**src/rtl/hsem_task_queue.sv**
```systemverilog
// Per-channel task FIFO bank for the HSEM subsystem.
// Cores post task words to a channel; the owning core peeks the head and pops in order.
module hsem_task_queue #(
  parameter int TASK_SWITCH_WIDTH = 32,
  parameter int CH_NUM            = 4,
  parameter int CH_SEL_WIDTH      = 2,
  parameter int FIFO_DEPTH        = 4,
  parameter int PTR_WIDTH         = 2
) (
  input  logic                         hclk,
  input  logic                         hresetn,
  input  logic                         wr_en,
  input  logic                         task_en,
  input  logic [CH_SEL_WIDTH-1:0]      wr_ch,
  input  logic [TASK_SWITCH_WIDTH-1:0] ihwdata,
  input  logic                         rd_en,
  input  logic [CH_SEL_WIDTH-1:0]      rd_ch,
  input  logic [CH_NUM-1:0]            irq_en,
  input  logic [CH_NUM-1:0]            ovf_clr,
  output logic [TASK_SWITCH_WIDTH-1:0] tsk_stat,
  output logic [CH_NUM-1:0]            tsk_empty,
  output logic [CH_NUM-1:0]            tsk_full,
  output logic [CH_NUM-1:0]            tsk_ovf,
  output logic [CH_NUM-1:0]            tsk_irq
);

  localparam logic [PTR_WIDTH:0] DEPTH_C = (PTR_WIDTH + 1)'(FIFO_DEPTH);

  logic [TASK_SWITCH_WIDTH-1:0] mem_r    [CH_NUM][FIFO_DEPTH];
  logic [PTR_WIDTH-1:0]         wr_ptr_r [CH_NUM];
  logic [PTR_WIDTH-1:0]         rd_ptr_r [CH_NUM];
  logic [PTR_WIDTH:0]           cnt_r    [CH_NUM];
  logic [CH_NUM-1:0]            ovf_r;

  logic [CH_NUM-1:0]            empty_s;
  logic [CH_NUM-1:0]            full_s;
  logic [CH_NUM-1:0]            wr_hit_s;
  logic [CH_NUM-1:0]            push_s;
  logic [CH_NUM-1:0]            pop_s;
  logic [CH_NUM-1:0]            ovf_set_s;
  logic [TASK_SWITCH_WIDTH-1:0] stat_s;

  // Per-channel status and push/pop acceptance; a same-cycle pop frees a full slot.
  always_comb begin
    empty_s   = '0;
    full_s    = '0;
    wr_hit_s  = '0;
    push_s    = '0;
    pop_s     = '0;
    ovf_set_s = '0;
    for (int i = 0; i < CH_NUM; i++) begin
      empty_s[i]   = (cnt_r[i] == '0);
      full_s[i]    = (cnt_r[i] == DEPTH_C);
      wr_hit_s[i]  = wr_en & task_en & (wr_ch == CH_SEL_WIDTH'(i));
      pop_s[i]     = rd_en & (rd_ch == CH_SEL_WIDTH'(i)) & ~empty_s[i];
      push_s[i]    = wr_hit_s[i] & (~full_s[i] | pop_s[i]);
      ovf_set_s[i] = wr_hit_s[i] & full_s[i] & ~pop_s[i];
    end
  end

  // Head-of-queue peek; out-of-range or empty channels read as zero.
  always_comb begin
    stat_s = '0;
    for (int i = 0; i < CH_NUM; i++) begin
      stat_s = stat_s | (((rd_ch == CH_SEL_WIDTH'(i)) && !empty_s[i]) ?
                         mem_r[i][rd_ptr_r[i]] : '0);
    end
  end

  // FIFO storage, pointers, occupancy and sticky overflow flags.
  always_ff @(posedge hclk or negedge hresetn) begin
    if (!hresetn) begin
      for (int i = 0; i < CH_NUM; i++) begin
        for (int j = 0; j < FIFO_DEPTH; j++) begin
          mem_r[i][j] <= '0;
        end
        wr_ptr_r[i] <= '0;
        rd_ptr_r[i] <= '0;
        cnt_r[i]    <= '0;
      end
      ovf_r <= '0;
    end else begin
      for (int i = 0; i < CH_NUM; i++) begin
        if (push_s[i]) begin
          mem_r[i][wr_ptr_r[i]] <= ihwdata;
          wr_ptr_r[i]           <= wr_ptr_r[i] + PTR_WIDTH'(1);
        end
        if (pop_s[i]) begin
          rd_ptr_r[i] <= rd_ptr_r[i] + PTR_WIDTH'(1);
        end
        case ({push_s[i], pop_s[i]})
          2'b10:   cnt_r[i] <= cnt_r[i] + (PTR_WIDTH + 1)'(1);
          2'b01:   cnt_r[i] <= cnt_r[i] - (PTR_WIDTH + 1)'(1);
          default: cnt_r[i] <= cnt_r[i];
        endcase
      end
      // A new overflow outranks a clear arriving in the same cycle.
      ovf_r <= ovf_set_s | (ovf_r & ~ovf_clr);
    end
  end

  assign tsk_stat  = stat_s;
  assign tsk_empty = empty_s;
  assign tsk_full  = full_s;
  assign tsk_ovf   = ovf_r;
  assign tsk_irq   = ~empty_s & irq_en;

endmodule

```
**config.mk**
```make
export PLATFORM = ihp-sg13g2
export DESIGN_NAME = hsem_task_queue
export DESIGN_NICKNAME = d
export VERILOG_FILES = /design/src/rtl/hsem_task_queue.sv
export SDC_FILE = /design/constraint.sdc
export NUM_CORES = 1
export LEC_CHECK = 0
export BUFFER_PORTS_ARGS = -buffer_cell sg13g2_buf_2
export CAP_MARGIN = 20
export CORE_MARGIN = 20
export CORE_UTILIZATION = 56
export CTS_BUF_LIST = sg13g2_buf_2 sg13g2_buf_4 sg13g2_buf_8
export CTS_CLUSTER_DIAMETER = 100
export DETAILED_ROUTE_END_ITERATION = 7
export PLACE_DENSITY = 0.79
export SLEW_MARGIN = 5
export SYNTH_ARGS = -nofsm -noshare
export SYNTH_HDL_FRONTEND = slang
export SYNTH_SLANG_ARGS = --single-unit
```
**constraint.sdc**
```tcl
create_clock -name hclk -period 1.1 [get_ports hclk]
set_input_delay 0.11 -clock hclk [delete_from_list [all_inputs] [get_ports hclk]]
set_output_delay 0.11 -clock hclk [all_outputs]
set_load 0.02 [all_outputs]
```
==> results of run 1 <==
cell families (layout without fill, tap and decap cells):
kind of cell              after synthesis  after routing
xor gates and xnor gates               18             18
and+or+nand+nor                       142            142
buffers and inverters                 227            767
DFF                                   544            544
muxes                                 642            642
AOI/OAI and AO/OA                      97             97
placed cells by master (no fill, tap or decap), types with 3 or more instances in the layout:
| cell | instances |
|---|---|
| dlygate4sd3_1 | 33 |
| xor2_1 | 6 |
| nand2_2 | 24 |
| a21o_1 | 3 |
| nor2b_1 | 8 |
| inv_1 | 18 |
| buf_4 | 17 |
| a21oi_1 | 7 |
| dfrbpq_2 | 12 |
| nor3_1 | 8 |
| nand2_1 | 22 |
| a22oi_1 | 66 |
| mux2_1 | 514 |
| o21ai_1 | 14 |
| nor2_2 | 4 |
| dfrbpq_1 | 532 |
| nor3_2 | 15 |
| buf_16 | 77 |
| nand2b_1 | 12 |
| nand3b_1 | 8 |
| buf_2 | 144 |
| nand3_1 | 13 |
| a221oi_1 | 5 |
| buf_8 | 249 |
| mux4_1 | 128 |
| buf_1 | 224 |
| xnor2_1 | 12 |
| and2_1 | 6 |
| nor2_1 | 12 |
layout make-up:
class                      instances  area share, %
timing repair buffer             647           19.0
multi-input combinational        899           29.8
clock buffer                      97           4.02
inverter                          20          0.227
sequential                       544           46.9
clock inverter                     3         0.0415
per-layer routing:
metal	up-vias	GRT usage, %	share of wire, %
Metal1	7782	-	-
Metal2	8045	28.4	54
Metal3	353	17.8	43
Metal4	2	0.111	2.5
Metal5	-	0	0
registers in the layout, summed over array words and instances, names as in the netlist:
register and cells:
mem_r 512, tsk_ovf 4, cnt_r 12, wr_ptr_r 8, rd_ptr_r 8
repair_timing:
| action | 4_1_cts | 5_1_grt |
|---|---|---|
| setup buffers | 72 | 30 |
| hold endpoints to repair | 95 | 2 |
| pin swaps | 50 | 58 |
| setup endpoints to repair | 540 | 551 |
| resized for setup | 173 | 90 |
| hold buffers | 32 | 1 |
power by group through the flow:
stage               Sequential [mW]  Combinational [mW]  Clock [mW]
global route                   43.2                22.6        12.3
global placement               42.3                18.6           0
finish                         42.6                21.5        11.6
floorplan                      41.2                13.9           0
CTS                            42.4                20.5        11.5
detailed placement             42.6                18.9           0
stage by stage:
stage               util [%]  cells  hold WS, ns  setup slack, ns
floorplan                  -   1670        0.191          -0.0425
global placement        62.0   2000        0.261           -0.303
detailed placement      62.0   2000        0.265           -0.298
CTS                     68.3   2203      0.00853           -0.442
global route            69.5   2210      0.00936           -0.528
finish                  69.5   2210       0.0407           -0.430
path summary, 6_finish.rpt:
check	from	endpoint	slack [ns]	depth (start not counted)
min reg2reg	tsk_ovf[0]$_DFF_PN0_	tsk_ovf[0]$_DFF_PN0_	0.30	2
max	cnt_r[6]$_DFFE_PN0P_	tsk_stat[22]	-0.43	9
min	ihwdata[12]	mem_r[76]$_DFFE_PN0P_	0.04	2
max in group asynchronous	hresetn	mem_r[55]$_DFFE_PN0P_	0.49	4
max reg2reg	cnt_r[10]$_DFFE_PN0P_	mem_r[402]$_DFFE_PN0P_	-0.25	11
min in group asynchronous	hresetn	mem_r[436]$_DFFE_PN0P_	0.27	2
worst register-to-register path: cells and delay by family (launching register included):
kind | cells | stage delay (ns)
buf+inv | 6 | 0.59
mux | 1 | 0.16
simple gates | 3 | 0.22
compound gates | 1 | 0.07
flops | 1 | 0.20
==> metrics.yaml, run 1 <==
synth_compound_area_share_pct: 2.24
regArea_um2: 26700
fp.coreArea_um2: 81800
finalSetupTns_ns: -75.81
worstPathCellList: "buf_2, nor3_2, nor3_2, buf_8, buf_16, buf_1, a22oi_1, nand2_2, buf_8"
crit_required_ns: 0.99
wire_per_inst_um: 43.7
clk_pin_slew_ns: 0.04
synth_comb_area_leader: "multiplexers"
synth_common_cells: "544 x dfrbpq_1, 514 x mux2_1, 128 x mux4_1, 97 x buf_1, 66 x a22oi_1"
syn-num-nets: 1719
outcome: "finished, violations left"
drv_fanout: 1
io_buffers: 96
slowest_delay_ns: 0.18
power_density_nw_per_um2: 1330
synth_ff_type: "dfrbpq_1"
ios: 97
critical-path-top-delay-family: "buffers and inverters"
wl_metal3_um: 41700
clk_latency_ns: 0.36
first_pass_iters: 5
route.metal4.wl_um: 2370
die_y_um: 329
cts.sinks: 544
worstSetupStartpointType: "register"
n_antenna_cell: 0
slew_violations: 0
slew_headroom_pct: 89.8
fmax_ghz: 0.654
fin_skew_ns: 0.0134
drt_iter0_drc: 934
dieWidth_um: 329
yosys.area.top_type_share_pct: 57.1
cts_tree: "built"
endpoint_kind: "primary output"
tightest_slew_ns: 0.257
start_util_pct: 57.1
metal2_length_um: 52600
period_needed_ns: 1.53
drive_above_1_share_pct: 25.0
tap_cells: 0
hold_viol: 0
cts_buffer_depth: 3
p_comb_share_pct: 28.4
gp_congestion: 0.488
fin_nets: 2247
cts_root_buf: "buf_8"
ys_types: 36
netlist_instances: 1670
violations: "max-fanout violations, negative setup slack"
ant_nets: 0
grtUsageTotal_pct: 11.3
synth-xor-area-share_pct: 0.560
worstPathMaxFanout: 3
critical_path_buf_inv_count: 5
finalSetupViolCount: 482
hold_class: "input pin to register"
cap_viol_max_count: 0
hpwlAfterDp_um: 66400
place_area_um2: 50700
fin_crit_sh_pct: 139
overflow: 0
p_switching_mw: 16.2
crit_slowest_cell: "dfrbpq_1"
dr_total_vias: 16182
nFillCells: 2994
seq_power_share_pct: 56.3
ys_seq_area_share_pct: 57.1
final_area_um2: 56900
p_clk_share_pct: 15.3
leakage_nw: 2190
grt_pass1_vias: 17539
grt_max_degree: 17
synthMuxAreaShare_pct: 30.4
routed_wl_um: 96700
num_rows: 75
multiInputGateArea_um2: 17000
synth_seq_cells: 544
numCtsBuffers: 86
yosys-top-cells-area: "dfrbpq_1 57%, mux2_1 20%, mux4_1 10%"
syn_to_final_growth_pct: 21.8
drc: 0
total_power_mw: 75.8
synthSimpleGateAreaFrac_pct: 2.81
vias_per_cell: 7.32
synth.largest_area_cell: "dfrbpq_1"
rsz0062_at_grt: "yes"
yosysMostFrequentCell: "dfrbpq_1"
yosys_warnings: 1
die_area_um2: 108000
peakVddDrop_uv: 14200
cp.arrival_ns: 1.42
setup_ws_ns: -0.430
antenna_found_initial: 0
syn_area_um2: 46700
worstSetupPathType: "register to primary output"
avgSynthCellArea_um2: 28.0
p_int_mw: 59.6
cts_max_level: 4
swShare_pct: 21.3
grt_first_pass_wirelength_um: 141000
Note: power is estimated with default switching activity, not from simulation.
==> inputs of run 2 (changes only) <==
Settings changed: PLACE_DENSITY 0.79 to 0.89.
==> run 2 against run 1 <==
The flow still finishes with violations (max-fanout violations, negative setup slack). Sequential share of layout area down 0.50 points. Flip-flop and latch count unchanged. Core utilization rose by 0.74 points. Final area rose by 1.1%. Count of clock-buffer cells in the layout did not move. Cell count is 0.81% lower. Critical path type unchanged.
==> metrics.yaml, run 2 (synthesis gave the netlist of run 1 again) <==
fin_nets: 2230  # -0.76%
fin_crit_sh_pct: 145  # +6.3 points
period_needed_ns: 1.60  # +0.0689 ns
cts_root_buf: "buf_8"
hold_class: "input pin to register"
finalSetupViolCount: 522  # +8.3%
worstSetupPathType: "register to primary output"
worstPathCellList: "buf_16, buf_16, mux4_1, a22oi_1, nand2_1, buf_4"
wire_per_inst_um: 53.8  # +23%
slew_violations: 0  # unchanged
violations: "max-fanout violations, negative setup slack"
rsz0062_at_grt: "yes"
fp.coreArea_um2: 81800  # unchanged
p_int_mw: 60.1  # +0.82%
worstSetupStartpointType: "register"
largest_reg_flops: 512  # unchanged
n_antenna_cell: 0  # unchanged
p_switching_mw: 18.7  # +16%
swShare_pct: 23.8  # +2.4 points
final_area_um2: 57500  # +1.1%
clk_pin_slew_ns: 0.04  # about the same
overflow: 0  # unchanged
dr_total_vias: 18310  # +13%
setup_ws_ns: -0.499  # -0.0689 ns
drive_above_1_share_pct: 24.7  # -0.25 points
layout_commonest_cell: "dfrbpq_1"
tightest_slew_ns: 0.288  # +0.0311 ns
cts_buffer_depth: 3  # unchanged
ios: 97  # unchanged
cp.arrival_ns: 1.49  # +0.07 ns
critical_path_buf_inv_count: 3  # -2
total_power_mw: 78.8  # +4.0%
die_area_um2: 108000  # unchanged
hold_viol: 0  # unchanged
io_buffers: 96  # unchanged
gp_congestion: 0.489  # +0.33%
clk_latency_ns: 0.36  # about the same
fin_util_pct: 70.3  # +0.74 points
layout_common_cells: "534 x dfrbpq_1, 514 x mux2_1, 219 x buf_8"
cts.sinks: 544  # unchanged
nFillCells: 2807  # -6.2%
dieWidth_um: 329  # unchanged
critical_path.most_common_cell: "buf_16"
slowest_delay_ns: 0.29  # +0.11 ns
die_y_um: 329  # unchanged
p_clk_share_pct: 15.3  # about the same
numCtsBuffers: 86  # unchanged
largest_register: "mem_r"
tap_cells: 0  # unchanged
cap_viol_max_count: 0  # unchanged
syn_to_final_growth_pct: 23.1
hpwlAfterDp_um: 66800  # +0.64%
grt_max_degree: 17  # unchanged
cts_max_level: 4  # unchanged
grt_pass1_vias: 17524  # -0.086%
slew_headroom_pct: 88.5  # -1.2 points
power_density_nw_per_um2: 1370  # +2.9%
start_util_pct: 57.1  # unchanged
place_area_um2: 50600  # about the same
crit_slowest_cell: "mux4_1"
seq_power_share_pct: 55.2  # -1.1 points
drv_fanout: 1  # unchanged
leakage_nw: 2200  # +0.47%
cts_tree: "built"
first_pass_iters: 5  # unchanged
largestRegisters: "mem_r: 512 flops, cnt_r: 12 flops"
critical-path-top-delay-family: "buffers and inverters"
num_rows: 75  # unchanged
endpoint_kind: "primary output"
ant_nets: 0  # unchanged
drc: 0  # unchanged
vias_per_cell: 8.35  # +14%
crit_required_ns: 0.99  # about the same
worstPathMaxFanout: 7  # +4
p_comb_share_pct: 29.5  # +1.1 points
fin_skew_ns: 0.0148  # +0.00142 ns
grtUsageTotal_pct: 12.5  # +1.1 points
drt_iter0_drc: 1640  # +76%
grt_first_pass_wirelength_um: 153000  # +8.2%
antenna_found_initial: 0  # unchanged
fmax_ghz: 0.626  # -4.3%
peakVddDrop_uv: 19400  # +36%
routed_wl_um: 118000  # +22%
outcome: "finished, violations left"
-- run 2: layer usage --
metal	routed length [µm]	up-vias	global-route usage, %
Metal2	59700	9284	32.9
Metal1	-	7734	-
Metal5	521	-	0
Metal3	46100	1248	17.9
Metal4	11600	44	0.683
-- run 2: worst reg2reg max path, delay by kind of cell (launching register included) --
kind	cells	stage delay, ns
AOI/OAI and AO/OA	1	0.13
buffers and inverters	6	0.50
DFF	1	0.19
muxes	1	0.18
and+or+nand+nor	2	0.20
-- run 2: through the flow --
stage	setup TNS, ns	hold WS, ns	setup slack, ns	instances
floorplan	-7.93	0.191	-0.0425	1670
global placement	-66.98	0.255	-0.272	1983
detailed placement	-80.87	0.258	-0.283	1987
CTS	-41.66	0.00880	-0.453	2141
global route	-100.91	0.00312	-0.618	2192
finish	-75.07	0.0372	-0.499	2192
-- run 2: final cells by class --
type	instances	area (µm²)	area share, %
clock buffers	97	2290	3.98
clock inverters	2	25.4	0.0442
inverters	20	129	0.224
multi-input cells	899	17000	29.5
flip-flops and latches	544	26700	46.4
repair buffers	630	11400	19.8
-- run 2: final timing paths --
kind	start	to	slack [ns]	depth (start not counted)
worst max-delay path	rd_ptr_r[4]$_DFFE_PN0P_	tsk_stat[0]	-0.50	6
worst min-delay path	ihwdata[0]	mem_r[96]$_DFFE_PN0P_	0.04	2
worst max register to register	cnt_r[5]$_DFFE_PN0P_	mem_r[232]$_DFFE_PN0P_	-0.24	10
worst min register to register	tsk_ovf[0]$_DFF_PN0_	tsk_ovf[0]$_DFF_PN0_	0.29	2
max in group asynchronous	hresetn	mem_r[200]$_DFFE_PN0P_	0.24	5
min in group asynchronous	hresetn	mem_r[108]$_DFFE_PN0P_	0.08	1
-- run 2: power groups by stage --
stage	registers [mW]	logic [mW]	clock network (mW)
finish	43.5	23.3	12.0
global route	43.9	24.1	12.5
CTS	42.6	20.6	11.5
detailed placement	42.7	19.3	0
global placement	42.1	18.7	0
floorplan	41.2	13.9	0
-- run 2: timing repair --
action,CTS,global route
setup buffers,24,56
hold buffers,31,0
gates resized for setup,124,161
endpoints found under the setup margin,536,529
pin swaps,44,60
hold endpoints to repair,72,0
==> inputs of run 3 (changes only) <==
Settings changed: CAP_MARGIN 20 to 30, RECOVER_POWER set to 50.
==> run 3 against run 2 <==
The run still ends with max-fanout violations, negative setup slack unresolved. Hold slack lost 0.014 ns. Cell count stayed put. Non-clock buffer count unchanged. Die area stayed put. Setup slack lost 0.025 ns. Highest routed layer unchanged.
==> metrics.yaml, run 3 (synthesis gave the netlist of run 1 again) <==
outcome: "finished, violations left"
violations: "max-fanout violations, negative setup slack"
cap_viol_max_count: 0  # unchanged
gp_congestion: 0.489  # unchanged
cts_tree: "built"
cts_root_buf: "buf_8"
hpwlAfterDp_um: 66800  # unchanged
wire_per_inst_um: 53.8  # about the same
ios: 97  # unchanged
rsz0062_at_grt: "yes"
layout_commonest_cell: "dfrbpq_1"
slew_violations: 0  # unchanged
ant_nets: 0  # unchanged
layout_common_cells: "534 x dfrbpq_1, 514 x mux2_1, 254 x buf_1"
die_area_um2: 108000  # unchanged
drive_above_1_share_pct: 22.9  # -1.8 points
crit_required_ns: 0.99  # about the same
nFillCells: 2841  # +1.2%
worstPathCellList: "buf_8, buf_4, mux4_1, a22oi_1, nand2_1, buf_4"
vias_per_cell: 8.34  # -0.13%
num_rows: 75  # unchanged
fin_crit_sh_pct: 148  # +2.3 points
metal2_length_um: 60400  # +1.2%
die_y_um: 329  # unchanged
largest_reg_flops: 512  # unchanged
fin_util_pct: 70.0  # -0.28 points
drv_fanout: 1  # unchanged
slew_headroom_pct: 88.3  # -0.26 points
worstSetupStartpointType: "register"
n_antenna_cell: 0  # unchanged
drt_iter0_drc: 1657  # +1.0%
fin_skew_ns: 0.0160  # +0.00120 ns
antenna_found_initial: 0  # unchanged
grt_first_pass_wirelength_um: 153000  # unchanged
cts_max_level: 4  # unchanged
first_pass_iters: 5  # unchanged
fin_nets: 2230  # unchanged
dieWidth_um: 329  # unchanged
grt_max_degree: 17  # unchanged
period_needed_ns: 1.62  # +0.0251 ns
cts_buffer_depth: 3  # unchanged
io_buffers: 96  # unchanged
leakage_nw: 2200  # +0.13%
power_density_nw_per_um2: 1380  # +0.38%
slowest_delay_ns: 0.30  # about the same
finalSetupViolCount: 532  # +1.9%
fp.coreArea_um2: 81800  # unchanged
fmax_ghz: 0.616  # -1.5%
syn_to_final_growth_pct: 22.6
routed_wl_um: 118000  # about the same
hold_class: "input pin to register"
route.metal4.wl_um: 10900  # -6.0%
crit_slowest_cell: "mux4_1"
hold_viol: 0  # unchanged
wl_metal3_um: 46500  # +0.80%
cp.arrival_ns: 1.51  # +0.02 ns
largest_register: "mem_r"
largestRegisters: "mem_r: 512 flops, cnt_r: 12 flops"
endpoint_kind: "primary output"
tap_cells: 0  # unchanged
total_power_mw: 78.8  # about the same
cts.sinks: 544  # unchanged
grtUsageTotal_pct: 12.5  # unchanged
dr_total_vias: 18287  # -0.13%
peakVddDrop_uv: 20000  # +3.3%
worstSetupPathType: "register to primary output"
tightest_slew_ns: 0.295  # +0.00643 ns
drc: 0  # unchanged
overflow: 0  # unchanged
clk_pin_slew_ns: 0.04  # about the same
numCtsBuffers: 86  # unchanged
grt_pass1_vias: 17524  # unchanged
critical_path.most_common_cell: "buf_4"
worstPathMaxFanout: 4  # -3
setup_ws_ns: -0.524  # -0.0251 ns
start_util_pct: 57.1  # unchanged
clk_latency_ns: 0.36  # about the same
==> run 3: cell type report <==
cell class              instances  area, µm²  area share (%)
clock inverters                 2       25.4          0.0444
inverters                      20        129           0.225
multi-input cells             899      17000            29.6
repair buffers                630      11200            19.5
flip-flops and latches        544      26700            46.6
clock buffers                  97       2290            4.00
==> run 3: what timing repair did <==
action	in CTS	in global routing
gates resized for setup	124	161
endpoints found under the hold margin	72	0
gates cloned	0	0
endpoints found under the setup margin	536	529
hold buffers	31	0
pin swaps	44	60
setup buffers	24	56
==> run 3: path summary, 6_finish.rpt <==
kind	slack [ns]	depth (start not counted)	from	to
worst max-delay path	-0.52	6	rd_ptr_r[2]$_DFFE_PN0P_	tsk_stat[0]
worst min-delay path	0.02	2	ihwdata[0]	mem_r[96]$_DFFE_PN0P_
worst max register to register	-0.24	10	cnt_r[5]$_DFFE_PN0P_	mem_r[232]$_DFFE_PN0P_
worst min register to register	0.29	2	tsk_ovf[0]$_DFF_PN0_	tsk_ovf[0]$_DFF_PN0_
max in group asynchronous	-0.14	5	hresetn	mem_r[200]$_DFFE_PN0P_
min in group asynchronous	0.12	1	hresetn	mem_r[108]$_DFFE_PN0P_
==> run 3: worst max-delay path: cells and delay by family, from the launching register on <==
kind / cells / cell delay (ns)
and+or+nand+nor: 1 / 0.12
DFF: 1 / 0.22
buffers and inverters: 3 / 0.37
muxes: 1 / 0.30
AOI/OAI and AO/OA: 1 / 0.16
==> run 3: power breakdown <==
| part | internal, mW | switching (mW) |
|---|---|---|
| logic | 14.4 | 8.83 |
| registers | 39.1 | 4.37 |
| clock network | 6.51 | 5.53 |
==> run 3: metal layers <==
| metal | global-route usage (%) | share of wire, % |
|---|---|---|
| Metal2 | 32.9 | 51 |
| Metal3 | 17.9 | 39 |
| Metal4 | 0.683 | 9.2 |
| Metal5 | 0 | 0.19 |
==> run 3: per-stage QoR <==
stage	hold slack, ns	instances	cell area (µm²)	worst slack, ns	setup TNS [ns]
6_report	0.0234	2192	57200	-0.524	-77.29
3_5_place_dp	0.258	1987	50600	-0.283	-80.87
3_3_place_gp	0.255	1983	50600	-0.272	-66.98
2_1_floorplan	0.191	1670	47000	-0.0425	-7.93
5_1_grt	0.00312	2192	57200	-0.618	-102.60
4_1_cts	0.00880	2141	54900	-0.453	-41.66
